[src/rtl/load_store_unit_if.sv]
// Core-side request/response handshake bundle for load_store_unit.
// master = core / execute stage, slave = load_store_unit.
interface load_store_unit_if;
    logic        req_valid;
    logic        req_ready;
    logic        req_we;
    logic [31:0] req_addr;
    logic [2:0]  req_f3;
    logic [31:0] req_wdata;
    logic        rsp_valid;
    logic        rsp_ready;
    logic [31:0] rsp_rdata;
    logic        rsp_err;

    modport master (
        output req_valid, req_we, req_addr, req_f3, req_wdata, rsp_ready,
        input  req_ready, rsp_valid, rsp_rdata, rsp_err
    );

    modport slave (
        input  req_valid, req_we, req_addr, req_f3, req_wdata, rsp_ready,
        output req_ready, rsp_valid, rsp_rdata, rsp_err
    );
endinterface

[src/rtl/load_store_unit.sv]
// Byte-addressed load/store front end for a word-addressed data memory; sub-word stores are RMW.
// Optional macro LSU_MISALIGN_TRAP_EN: trap misaligned half/word accesses instead of force-aligning.
//
// state    | meaning
// ---------+---------------------------------------------------------
// S_IDLE   | ready for a request
// S_LOAD   | memory read in progress, extend loaded lane
// S_RMW_RD | read old word for a byte/halfword store, merge new lane
// S_WRITE  | single-cycle full-word write to memory
// S_RESP   | response held until the core takes it
module load_store_unit #(
    parameter int P_ADDR_WIDTH = 11,
    parameter int P_DATA_WIDTH = 32
) (
    input  logic                    i_clk,
    input  logic                    i_rst_n,
    load_store_unit_if.slave        bus,
    output logic                    o_mem_we,
    output logic [P_ADDR_WIDTH-1:0] o_mem_addr,
    output logic [2:0]              o_mem_f3,
    output logic [P_DATA_WIDTH-1:0] o_mem_wdata,
    input  logic [P_DATA_WIDTH-1:0] i_mem_rdata
);

    typedef enum logic [2:0] {
        S_IDLE,
        S_LOAD,
        S_RMW_RD,
        S_WRITE,
        S_RESP
    } state_t;

    state_t                  state;
    logic                    req_ready_q;
    logic                    rsp_valid_q;
    logic [P_DATA_WIDTH-1:0] rsp_rdata_q;
    logic                    rsp_err_q;
    logic                    mem_we_q;
    logic [P_ADDR_WIDTH-1:0] word_addr_q;
    logic [1:0]              lane_q;
    logic [2:0]              f3_q;
    logic [15:0]             wdata_q;
    logic [P_DATA_WIDTH-1:0] merge_q;

    logic                    req_is_word;
    logic                    req_is_half;
    logic                    req_misaligned;
    logic [P_ADDR_WIDTH+1:0] req_addr_al;
    logic                    unused_addr_hi;

    logic                    q_is_byte;
    logic                    q_is_half;
    logic [7:0]              rd_byte;
    logic [15:0]             rd_half;
    logic [P_DATA_WIDTH-1:0] load_ext;
    logic [P_DATA_WIDTH-1:0] merge_word;

    // funct3[1:0]: 00 byte, 01 half, 1x word (so 011/110/111 fall into word)
    assign req_is_word    = bus.req_f3[1];
    assign req_is_half    = (bus.req_f3[1:0] == 2'b01);
    assign unused_addr_hi = ^bus.req_addr[31:P_ADDR_WIDTH+2];

`ifdef LSU_MISALIGN_TRAP_EN
    assign req_misaligned = (req_is_half && bus.req_addr[0]) ||
                            (req_is_word && (bus.req_addr[1:0] != 2'b00));
    assign req_addr_al    = bus.req_addr[P_ADDR_WIDTH+1:0];
`else
    assign req_misaligned = 1'b0;
    always_comb begin
        req_addr_al = bus.req_addr[P_ADDR_WIDTH+1:0];
        if (req_is_word) begin
            req_addr_al[1:0] = 2'b00;
        end else if (req_is_half) begin
            req_addr_al[0] = 1'b0;
        end
    end
`endif

    assign q_is_byte = (f3_q[1:0] == 2'b00);
    assign q_is_half = (f3_q[1:0] == 2'b01);
    assign rd_byte   = i_mem_rdata[{lane_q, 3'b000} +: 8];
    assign rd_half   = i_mem_rdata[{lane_q[1], 4'b0000} +: 16];

    // f3_q[2] marks the unsigned loads (LBU/LHU)
    always_comb begin
        load_ext = i_mem_rdata;
        if (q_is_byte) begin
            load_ext = f3_q[2] ? {24'b0, rd_byte} : {{24{rd_byte[7]}}, rd_byte};
        end else if (q_is_half) begin
            load_ext = f3_q[2] ? {16'b0, rd_half} : {{16{rd_half[15]}}, rd_half};
        end
    end

    always_comb begin
        merge_word = i_mem_rdata;
        if (q_is_byte) begin
            merge_word[{lane_q, 3'b000} +: 8] = wdata_q[7:0];
        end else if (q_is_half) begin
            merge_word[{lane_q[1], 4'b0000} +: 16] = wdata_q;
        end
    end

    always_ff @(posedge i_clk or negedge i_rst_n) begin
        if (!i_rst_n) begin
            state       <= S_IDLE;
            req_ready_q <= 1'b0;
            rsp_valid_q <= 1'b0;
            rsp_rdata_q <= '0;
            rsp_err_q   <= 1'b0;
            mem_we_q    <= 1'b0;
            word_addr_q <= '0;
            lane_q      <= 2'b00;
            f3_q        <= 3'b000;
            wdata_q     <= '0;
            merge_q     <= '0;
        end else begin
            case (state)
                S_IDLE: begin
                    req_ready_q <= 1'b1;
                    if (bus.req_valid && req_ready_q) begin
                        req_ready_q <= 1'b0;
                        word_addr_q <= req_addr_al[P_ADDR_WIDTH+1:2];
                        lane_q      <= req_addr_al[1:0];
                        f3_q        <= bus.req_f3;
                        wdata_q     <= bus.req_wdata[15:0];
                        rsp_rdata_q <= '0;
                        rsp_err_q   <= req_misaligned;
                        if (req_misaligned) begin
                            rsp_valid_q <= 1'b1;
                            state       <= S_RESP;
                        end else if (!bus.req_we) begin
                            state <= S_LOAD;
                        end else if (req_is_word) begin
                            merge_q  <= bus.req_wdata;
                            mem_we_q <= 1'b1;
                            state    <= S_WRITE;
                        end else begin
                            state <= S_RMW_RD;
                        end
                    end
                end
                S_LOAD: begin
                    rsp_rdata_q <= load_ext;
                    rsp_valid_q <= 1'b1;
                    state       <= S_RESP;
                end
                S_RMW_RD: begin
                    merge_q  <= merge_word;
                    mem_we_q <= 1'b1;
                    state    <= S_WRITE;
                end
                S_WRITE: begin
                    mem_we_q    <= 1'b0;
                    rsp_valid_q <= 1'b1;
                    state       <= S_RESP;
                end
                S_RESP: begin
                    if (bus.rsp_ready) begin
                        rsp_valid_q <= 1'b0;
                        req_ready_q <= 1'b1;
                        state       <= S_IDLE;
                    end
                end
                default: begin
                    state <= S_IDLE;
                end
            endcase
        end
    end

    assign bus.req_ready = req_ready_q;
    assign bus.rsp_valid = rsp_valid_q;
    assign bus.rsp_rdata = rsp_rdata_q;
    assign bus.rsp_err   = rsp_err_q;
    assign o_mem_we      = mem_we_q;
    assign o_mem_addr    = word_addr_q;
    assign o_mem_f3      = 3'b010;
    assign o_mem_wdata   = merge_q;

endmodule
[src/flat_wrapper.sv]
// flat-port wrapper written by rule: the top's interface ports become plain ports
module load_store_unit_flat 
#(
    parameter int P_ADDR_WIDTH = 11,
    parameter int P_DATA_WIDTH = 32
)
  (i_clk, i_rst_n, o_mem_we, o_mem_addr, o_mem_f3, o_mem_wdata, i_mem_rdata, bus_req_valid, bus_req_we, bus_req_addr, bus_req_f3, bus_req_wdata, bus_rsp_ready, bus_req_ready, bus_rsp_valid, bus_rsp_rdata, bus_rsp_err);
  load_store_unit_if bus_i ();
  input  logic i_clk;
  input  logic i_rst_n;
  output logic o_mem_we;
  output logic [P_ADDR_WIDTH-1:0] o_mem_addr;
  output logic [2:0] o_mem_f3;
  output logic [P_DATA_WIDTH-1:0] o_mem_wdata;
  input  logic [P_DATA_WIDTH-1:0] i_mem_rdata;
  input wire logic [$bits(bus_i.req_valid)-1:0] bus_req_valid;
  input wire logic [$bits(bus_i.req_we)-1:0] bus_req_we;
  input wire logic [$bits(bus_i.req_addr)-1:0] bus_req_addr;
  input wire logic [$bits(bus_i.req_f3)-1:0] bus_req_f3;
  input wire logic [$bits(bus_i.req_wdata)-1:0] bus_req_wdata;
  input wire logic [$bits(bus_i.rsp_ready)-1:0] bus_rsp_ready;
  output wire logic [$bits(bus_i.req_ready)-1:0] bus_req_ready;
  output wire logic [$bits(bus_i.rsp_valid)-1:0] bus_rsp_valid;
  output wire logic [$bits(bus_i.rsp_rdata)-1:0] bus_rsp_rdata;
  output wire logic [$bits(bus_i.rsp_err)-1:0] bus_rsp_err;
  assign bus_i.req_valid = bus_req_valid;
  assign bus_i.req_we = bus_req_we;
  assign bus_i.req_addr = bus_req_addr;
  assign bus_i.req_f3 = bus_req_f3;
  assign bus_i.req_wdata = bus_req_wdata;
  assign bus_i.rsp_ready = bus_rsp_ready;
  assign bus_req_ready = bus_i.req_ready;
  assign bus_rsp_valid = bus_i.rsp_valid;
  assign bus_rsp_rdata = bus_i.rsp_rdata;
  assign bus_rsp_err = bus_i.rsp_err;
  load_store_unit #(.P_ADDR_WIDTH(P_ADDR_WIDTH), .P_DATA_WIDTH(P_DATA_WIDTH)) u_core (.i_clk(i_clk), .i_rst_n(i_rst_n), .bus(bus_i), .o_mem_we(o_mem_we), .o_mem_addr(o_mem_addr), .o_mem_f3(o_mem_f3), .o_mem_wdata(o_mem_wdata), .i_mem_rdata(i_mem_rdata));
endmodule
[config.mk]
export PLATFORM = asap7
export DESIGN_NAME = load_store_unit_flat
export DESIGN_NICKNAME = d
export VERILOG_FILES = /design/src/rtl/load_store_unit_if.sv /design/src/rtl/load_store_unit.sv /design/src/flat_wrapper.sv
export SDC_FILE = /design/constraint.sdc
export NUM_CORES = 1
export LEC_CHECK = 0
export CAP_MARGIN = 10
export CORE_MARGIN = 1
export CORE_UTILIZATION = 35
export CORNER = WC
export CTS_BUF_LIST = BUFx8_ASAP7_75t_R BUFx16f_ASAP7_75t_R
export CTS_CLUSTER_DIAMETER = 40
export DETAILED_ROUTE_END_ITERATION = 10
export DONT_BUFFER_PORTS = 1
export HOLD_SLACK_MARGIN = 8.0
export SYNTH_ARGS = -nofsm -noshare
export SYNTH_HDL_FRONTEND = slang
export SYNTH_SLANG_ARGS = --single-unit
[constraint.sdc]
# times in ps, capacitances in fF
create_clock -name i_clk -period 510 [get_ports i_clk]
set_clock_uncertainty 20 [all_clocks]
set_input_delay 51 -clock i_clk [delete_from_list [all_inputs] [get_ports i_clk]]
set_output_delay 51 -clock i_clk [all_outputs]
set_load 5 [all_outputs]
==> flow_summary.ini, run 1 <==
[critical_path]
cp-startpoint = u_core.f3_q[1]$_DFFE_PN0P_
required_ps = 536
crit-reg2reg-launch = u_core.f3_q[1]$_DFFE_PN0P_
path_cells = INVx2 > OR3x1 > BUFx2 > OAI21x1 > BUFx2 > OAI22x1
arrival_ps = 515
max_stage_delay_ps = 136
worstSetupStartpointType = flop
crit_path_end_kind = flop
path_class = reg2reg
path_common_cell = BUFx2
cp_slowest_cell = DFFASRHQNx1
cp_max_fo = 14

[floorplan]
start_util = 0.356
chipHeight_um = 18.4
die_area_um2 = 340
fp.dieW_um = 18.4
coreArea_um2 = 265
boundaryPins = 186
num_rows = 60

[timing]
rsz0062_at_grt = no
finalCriticalPeriod_ps = 489
final_hold_viol_count = 0
fin_crit_sh = 0.959
tns_ps = 0
setup_viol = 0
tightestPinTransition_ps = 294
relSlewSlack = 0.0799
max_freq_ghz = 2.04
maxSlewViolCount = 0

[power]
p_sw_frac = 0.437
vdd_drop_max_mv = 4.32
p_leak_nw = 1110
p_switching_w = 0.000579
powerDensity_mw_per_mm2 = 11400
intPower_w = 0.000744
power_frac_seq = 0.286
combinationalPowerShare = 0.628
clockPowerShare = 0.085

[yosys]
yosys_warnings = 1
synth_top_area_frac = 0.409
syn_area_per_cell_um2 = 0.128
synth_seq_cells = 102
yosysTopAreaCell = DFFASRHQNx1
yosysUniqueCellTypes = 28
postSynthCellCount = 736
synth_seq_area_share = 0.409
synthTopCellsByArea = DFFASRHQNx1 (41%), OA21x2 (6.8%), AO21x1 (5.5%)
syn_area_um2 = 94.5

[layout]
final_layout_size_suffix_gt1_frac = 0.414
fin_nets = 1113
area_delta_synth_final_pct = 22.7
diodes = 0
fin_util = 0.437
fillers = 1437

[drt]
drc_errors = 0
wirelength_um = 2780
drt_iter0_drc = 193
ant_nets = 0
routed_via_density = 7.10
wire_per_inst_um = 2.45
num_vias = 8041
first_pass_iters = 4

[grt]
grt_max_degree = 103
grt_pass1_vias = 7094
grt_pass1_wl_um = 4100
grt-ovfl-total = 0
track_usage = 0.0969

[clocking]
clock_sinks = 102
cts_buffer_depth = 2
cts_buffers = 9
clkLatencyLatePin_ps = 80
path_clk_slew_ps = 28
cts_setup_buffers = 0
ctsHtreeMaxLevel = 3
cts_tree = done
root_buffer = BUFx8
postCtsHoldBufs = 189

[hold_path]
hold_class = in2reg
holdCritStartpoint = bus_req_wdata[5]

[place]
dp_hpwl_um = 1900
gp_congestion = 0.553
numPortBuffers = 0

[flow_run]
maxCapViolations = 0

[outcome]
outcome = completed
[cells in the mapped netlist]
cell and count:
BUFx3 7, OAI22x1 7, BUFx12f 1, OA222x2 12, AOI21x1 20, BUFx6f 5
AND2x2 52, INVx3 1, TIELOx1 1, INVx2 1, AO221x1 17, OAI21x1 8
OR3x1 29, AO32x1 1, OA21x2 63, NAND2x1 55, INVx1 114, TIEHIx1 1
BUFx2 52, OA211x2 43, AND3x1 31, OR2x2 9, OR4x1 13, NAND2x2 1
NOR2x1 28, DFFASRHQNx1 102, AND4x1 3, AO21x1 59
[flip-flops by register name, indices dropped and copies added, names as in the netlist]
signal,count
u_core.lane_q,2
u_core.o_mem_addr,11
u_core.bus.rsp_valid,1
u_core.state,3
u_core.o_mem_wdata,32
u_core.o_mem_we,1
u_core.f3_q,3
u_core.wdata_q,16
u_core.bus.rsp_rdata,32
u_core.bus.req_ready,1
[path summary, 6_finish.rpt]
path	to	cells past startpoint	slack, ps
worst max-delay path	u_core.bus.rsp_rdata[8]$_DFFE_PN0P_	6	21
worst min-delay path	u_core.wdata_q[5]$_DFFE_PN0P_	3	10
worst max register to register	u_core.bus.rsp_rdata[8]$_DFFE_PN0P_	6	21
worst min register to register	u_core.bus.rsp_rdata[10]$_DFFE_PN0P_	1	62
max in group asynchronous	u_core.bus.rsp_rdata[26]$_DFFE_PN0P_	3	350
min in group asynchronous	u_core.o_mem_wdata[30]$_DFFE_PN0P_	3	14
[kinds of logic (layout without fill, tap and decap cells)]
logic type             Yosys count  in the layout  share of synthesized area
AOI/OAI and AO/OA              230            230                      0.271
and+or+nand+nor                221            221                      0.208
buffers and inverters          181            354                      0.111
DFF                            102            102                      0.409
other                            2            106                   0.000926
[through the flow]
step	hold WS, ps	setup slack, ps	power, W	cells	cell area (um2)
final	9.91	20.8	0.00132	1133	116
after global routing	8.05	5.45	0.00138	1133	116
after CTS	6.70	25.8	0.00132	1129	116
after detailed placement	6.29	47.6	0.00113	925	99.8
after global placement	7.45	48.6	0.00112	925	99.8
after floorplan	2.75	68.0	0.00107	840	99.0
[metal layers]
metal | vias to the layer above | routed length [um] | track usage
M2 | 4480 | 987 | 0.214
M5 | 0 | 135 | 0.0307
M4 | 103 | 336 | 0.0400
M7 | - | 0 | 0
M6 | 0 | 0 | 0
M1 | 2911 | - | -
M3 | 547 | 1320 | 0.192
[power by group through the flow]
stage                     sequential [W]  clock (W)  combinational [W]
after floorplan                 0.000370          0           0.000702
final                           0.000379   0.000113           0.000832
after detailed placement        0.000383          0           0.000745
after global placement          0.000382          0           0.000741
after global routing            0.000384   0.000120           0.000871
after CTS                       0.000378   0.000115           0.000831
[area by class of cell]
cell class / count / area, um2 / share of cell area
Timing Repair Buffer: 223 / 16.9 / 0.145
Tie cell: 106 / 4.64 / 0.0400
Multi-Input combinational cell: 451 / 45.2 / 0.390
Tap cell: 120 / 3.50 / 0.0302
Sequential cell: 102 / 38.7 / 0.333
Clock inverter: 6 / 0.379 / 0.00327
Inverter: 116 / 5.13 / 0.0443
Clock buffer: 9 / 1.57 / 0.0136
[critical path, delay by kind of cell (launching register included)]
family	cells	cell delay, ps
buffers and inverters	3	170
DFF	1	136
and+or+nand+nor	1	85
AOI/OAI and AO/OA	2	41
[cell usage in the layout, fill, tap and decap left out, types with 20 or more instances in the layout]
master,n
AND2x2,52
AND3x1,31
AO21x1,59
AOI21x1,20
BUFx2,212
DFFASRHQNx1,102
INVx1,115
NAND2x1,55
NOR2x1,28
OA211x2,43
OA21x2,63
OR3x1,29
TIEHIx1,103
Note: power is estimated with default switching activity, not from simulation.
==> run 2: changes to the inputs <==
--- a/config.mk
+++ b/config.mk
@@ -5,6 +5,7 @@
 export SDC_FILE = /design/constraint.sdc
 export NUM_CORES = 1
 export LEC_CHECK = 0
+export BUFFER_PORTS_ARGS = -buffer_cell BUFx3_ASAP7_75t_R
 export CAP_MARGIN = 10
 export CORE_MARGIN = 1
 export CORE_UTILIZATION = 35
@@ -12,7 +13,6 @@
 export CTS_BUF_LIST = BUFx8_ASAP7_75t_R BUFx16f_ASAP7_75t_R
 export CTS_CLUSTER_DIAMETER = 40
 export DETAILED_ROUTE_END_ITERATION = 10
-export DONT_BUFFER_PORTS = 1
 export HOLD_SLACK_MARGIN = 8.0
 export SYNTH_ARGS = -nofsm -noshare
 export SYNTH_HDL_FRONTEND = slang
==> flow_summary.ini, run 2 (synthesis results as in run 1) <==
[outcome]
outcome = completed

[power]
vdd_drop_max_mv = 4.03
powerDensity_mw_per_mm2 = 11100
p_leak_nw = 1240

[drt]
ant_nets = 0
wirelength_um = 2640
first_pass_iters = 4
wire_per_inst_um = 2.20
wl_m4_um = 259
routed_via_density = 6.77
drt_iter0_drc = 209
m3WireLength_um = 1230
m2Wirelength_um = 1030
drc_errors = 0
num_vias = 8133

[hold_path]
holdCritStartpoint = i_mem_rdata[31]
min_to = u_core.bus.rsp_rdata[31]$_DFFE_PN0P_
hold_class = in2reg
min_path_cells = 4

[timing]
hold_ws_ps = 9.87
fin_crit_sh = 0.922
max_freq_ghz = 2.13
finalCriticalPeriod_ps = 470
maxSlewViolCount = 0
final_hold_viol_count = 0
tns_ps = 0
relSlewSlack = 0.241
tightestPinTransition_ps = 243
worst_slack_ps = 39.9
setup_viol = 0
rsz0062_at_grt = no

[layout]
diodes = 0
final_layout_size_suffix_gt1_frac = 0.450
final_common_cell = BUFx3
fin_cells = 1201
fin_nets = 1180
layout_common_cells = BUFx3 (168), INVx1 (116), BUFx2 (112)
area_delta_synth_final_pct = 30.6

[floorplan]
coreArea_um2 = 265
start_util = 0.356
chipHeight_um = 18.4
die_area_um2 = 340
fp.dieW_um = 18.4
boundaryPins = 186
num_rows = 60

[clocking]
root_buffer = BUFx8
clock_sinks = 102
cts_tree = done
cts_buffers = 9
cts_setup_buffers = 0
postCtsHoldBufs = 93
cts_buffer_depth = 2
path_clk_slew_ps = 28
ctsHtreeMaxLevel = 3
post_cts_resized = 0
clkLatencyLatePin_ps = 80

[grt]
grt-ovfl-total = 0
grt_pass1_vias = 7381
track_usage = 0.0922
grt_max_degree = 48
busiest_layer = M2
m2_usage = 0.217
grt_util_m4 = 0.0303
grt_pass1_wl_um = 3990
grtUsagem3 = 0.177

[critical_path]
worstSetupStartpointType = flop
cp_max_fo = 9
crit-reg2reg-launch = u_core.state[0]$_DFFE_PN0P_
crit_path_end_kind = flop
cp_slowest_cell = DFFASRHQNx1
path_cells = AND4x1 > AND3x1 > BUFx2 > AND2x2 > OR3x1 > OA21x2
r2r.worst_path.cells = 6
max_stage_delay_ps = 123
path_class = reg2reg
r2r_slack_ps = 40
required_ps = 542
arrival_ps = 502
r2r_end = u_core.o_mem_wdata[12]$_DFFE_PN0P_

[place]
pre_cts_ws_ps = 44.4
gp_congestion = 0.575
dp_hpwl_um = 1960
dp_cells = 1089
numPortBuffers = 162

[flow_run]
maxCapViolations = 0
[run 2: worst max-delay path: cells and delay by family (launching register included)]
family / cells / cell delay [ps]
buffers and inverters: 1 / 69
AND/OR/NAND/NOR: 4 / 196
flip-flops: 1 / 123
AO/OA/AOI/OAI: 1 / 32
[run 2: power breakdown]
part / total [W] / switching (W) / internal [W] / leakage (nW)
Combinational: 0.000875 / 0.000459 / 0.000416 / 970
Clock: 0.000113 / 0.0000628 / 0.0000502 / 34.7
Sequential: 0.000381 / 0.0000607 / 0.000320 / 239
Total: 0.00137 / 0.000582 / 0.000786 / 1240
[run 2: layout make-up]
type / instances / area, um2
flip-flops and latches: 102 / 38.7
multi-input cells: 451 / 45.2
clock buffers: 9 / 1.57
repair buffers: 290 / 24.3
clock inverters: 7 / 0.408
fillers: 1474 / 142
well taps: 120 / 3.50
inverters: 116 / 5.13
tie cells: 106 / 4.64
[run 2: stage by stage]
step / cell area, um2 / util / total power (W)
floorplan: 99.0 / - / 0.00107
global placement: 114 / 0.432 / 0.00125
detailed placement: 114 / 0.432 / 0.00125
CTS: 123 / 0.465 / 0.00137
global route: 123 / 0.466 / 0.00142
finish: 123 / 0.466 / 0.00137
[run 2: worst max path at each step]
stage,start,end,slack (ps),depth (start not counted)
after CTS,u_core.state[0]$_DFFE_PN0P_,u_core.o_mem_wdata[12]$_DFFE_PN0P_,39,6
after global placement,u_core.state[0]$_DFFE_PN0P_,u_core.o_mem_wdata[12]$_DFFE_PN0P_,44,6
after detailed placement,u_core.state[0]$_DFFE_PN0P_,u_core.o_mem_wdata[12]$_DFFE_PN0P_,44,6
after floorplan,u_core.lane_q[0]$_DFFE_PN0P_,u_core.bus.rsp_rdata[30]$_DFFE_PN0P_,68,7
after global routing,u_core.state[1]$_DFFE_PN0P_,u_core.lane_q[0]$_DFFE_PN0P_,22,6
final,u_core.state[0]$_DFFE_PN0P_,u_core.o_mem_wdata[12]$_DFFE_PN0P_,40,6
[run 2: per-layer routing]
metal	up-vias	part of all wire
M1	3046	-
M2	4498	0.39
M3	490	0.47
M4	99	0.098
M5	0	0.044
M6	0	0
M7	-	0
==> run 3: changes to the inputs <==
--- a/config.mk
+++ b/config.mk
@@ -10,7 +10,7 @@
 export CORE_MARGIN = 1
 export CORE_UTILIZATION = 35
 export CORNER = WC
-export CTS_BUF_LIST = BUFx8_ASAP7_75t_R BUFx16f_ASAP7_75t_R
+export CTS_BUF_LIST = BUFx4_ASAP7_75t_R
 export CTS_CLUSTER_DIAMETER = 40
 export DETAILED_ROUTE_END_ITERATION = 10
 export HOLD_SLACK_MARGIN = 8.0
==> flow_summary.ini, run 3 (synthesis results as in run 1) <==
[timing]
fin_crit_sh = 0.955
setup_viol = 0
tightestPinTransition_ps = 235
relSlewSlack = 0.266
maxSlewViolCount = 0
hold_ws_ps = 10.1
worst_slack_ps = 23.1
rsz0062_at_grt = no
final_hold_viol_count = 0
tns_ps = 0
max_freq_ghz = 2.05
finalCriticalPeriod_ps = 487

[critical_path]
cp_max_fo = 21
path_class = reg2reg
worstSetupStartpointType = flop
path_cells = NAND2x1 > OR4x1 > BUFx3 > OR4x1 > BUFx2 > OAI21x1 > BUFx2
required_ps = 560
arrival_ps = 537
max_stage_delay_ps = 124
cp_slowest_cell = DFFASRHQNx1
crit_path_end_kind = flop

[layout]
fin_util = 0.487
fin_cells = 1285
area_delta_synth_final_pct = 36.6
final_layout_size_suffix_gt1_frac = 0.492
final_common_cell = BUFx2
layout_common_cells = BUFx2 (196), BUFx3 (168), INVx1 (113)
diodes = 0
fillers = 1477
fin_nets = 1264

[hold_path]
hold_class = in2async

[floorplan]
start_util = 0.356
die_area_um2 = 340
boundaryPins = 186
chipHeight_um = 18.4
num_rows = 60
coreArea_um2 = 265
fp.dieW_um = 18.4

[clocking]
post_cts_resized = 0
cts_buffers = 9
root_buffer = BUFx4
ctsHtreeMaxLevel = 3
cts_buffer_depth = 2
clkLatencyLatePin_ps = 97
clock_sinks = 102
cts_tree = done
path_clk_slew_ps = 45

[place]
numPortBuffers = 162
gp_congestion = 0.575
dp_hpwl_um = 1960
dp_cells = 1089
pre_cts_ws_ps = 44.4

[drt]
wirelength_um = 2740
routed_via_density = 6.65
drc_errors = 0
ant_nets = 0
first_pass_iters = 4
wire_per_inst_um = 2.13
num_vias = 8543
drt_iter0_drc = 204

[grt]
grt_max_degree = 48
grt_pass1_vias = 7747
grt_pass1_wl_um = 4150
track_usage = 0.0955
grt-ovfl-total = 0

[outcome]
outcome = completed

[power]
powerDensity_mw_per_mm2 = 10800
vdd_drop_max_mv = 4.04
p_leak_nw = 1320

[flow_run]
maxCapViolations = 0
-- run 3: final cells by class --
type / instances / area, um2 / share of cell area
multi-input combinational: 451 / 45.2 / 0.350
inverter: 116 / 5.13 / 0.0398
sequential: 102 / 38.7 / 0.300
clock buffer: 12 / 1.22 / 0.00949
tie: 106 / 4.64 / 0.0359
timing repair buffer: 374 / 30.4 / 0.236
tap: 120 / 3.50 / 0.0271
clock inverter: 4 / 0.277 / 0.00215
-- run 3: metrics by stage --
stage	power [W]	cell area, um2
global placement	0.00125	114
global route	0.00144	129
floorplan	0.00107	99.0
CTS	0.00139	128
finish	0.00139	129
detailed placement	0.00125	114
-- run 3: final timing paths --
path | slack (ps) | startpoint | cells after the start | endpoint
max | 23 | u_core.state[2]$_DFFE_PN0P_ | 7 | u_core.lane_q[0]$_DFFE_PN0P_
min | 10 | i_rst_n | 4 | u_core.o_mem_wdata[10]$_DFFE_PN0P_
min in group i_clk | 11 | bus_req_f3[1] | 5 | u_core.lane_q[1]$_DFFE_PN0P_
max reg2reg | 23 | u_core.state[2]$_DFFE_PN0P_ | 7 | u_core.lane_q[0]$_DFFE_PN0P_
min reg2reg | 63 | u_core.bus.rsp_rdata[8]$_DFFE_PN0P_ | 1 | u_core.bus.rsp_rdata[8]$_DFFE_PN0P_
max in group asynchronous | 351 | i_rst_n | 4 | u_core.o_mem_wdata[19]$_DFFE_PN0P_
-- run 3: routing by layer --
metal	vias up	wire (um)	global-route usage
M1	3214	-	-
M2	4697	1060	0.226
M3	542	1300	0.189
M4	90	277	0.0294
M5	0	96	0.0245
M6	0	0	0
M7	-	0	0
-- run 3: critical path, delay by kind of cell, from the launching register on --
| kind | cells | cell delay, ps |
|---|---|---|
| AND/OR/NAND/NOR | 3 | 182 |
| flip-flops | 1 | 124 |
| buffers and inverters | 3 | 121 |
| AO/OA/AOI/OAI | 1 | 11 |
-- run 3: power breakdown --
group | internal (W) | switching [W] | total [W]
clock | 0.0000355 | 0.0000612 | 0.0000967
combinational | 0.000445 | 0.000470 | 0.000916
sequential | 0.000318 | 0.0000598 | 0.000378
-- run 3: timing repair --
| item | 4_1_cts | 5_1_grt |
|---|---|---|
| hold endpoints to repair | 129 | 9 |
| hold buffers | 167 | 9 |
| endpoints found under the setup margin | 0 | 1 |
| setup buffers | 0 | 4 |
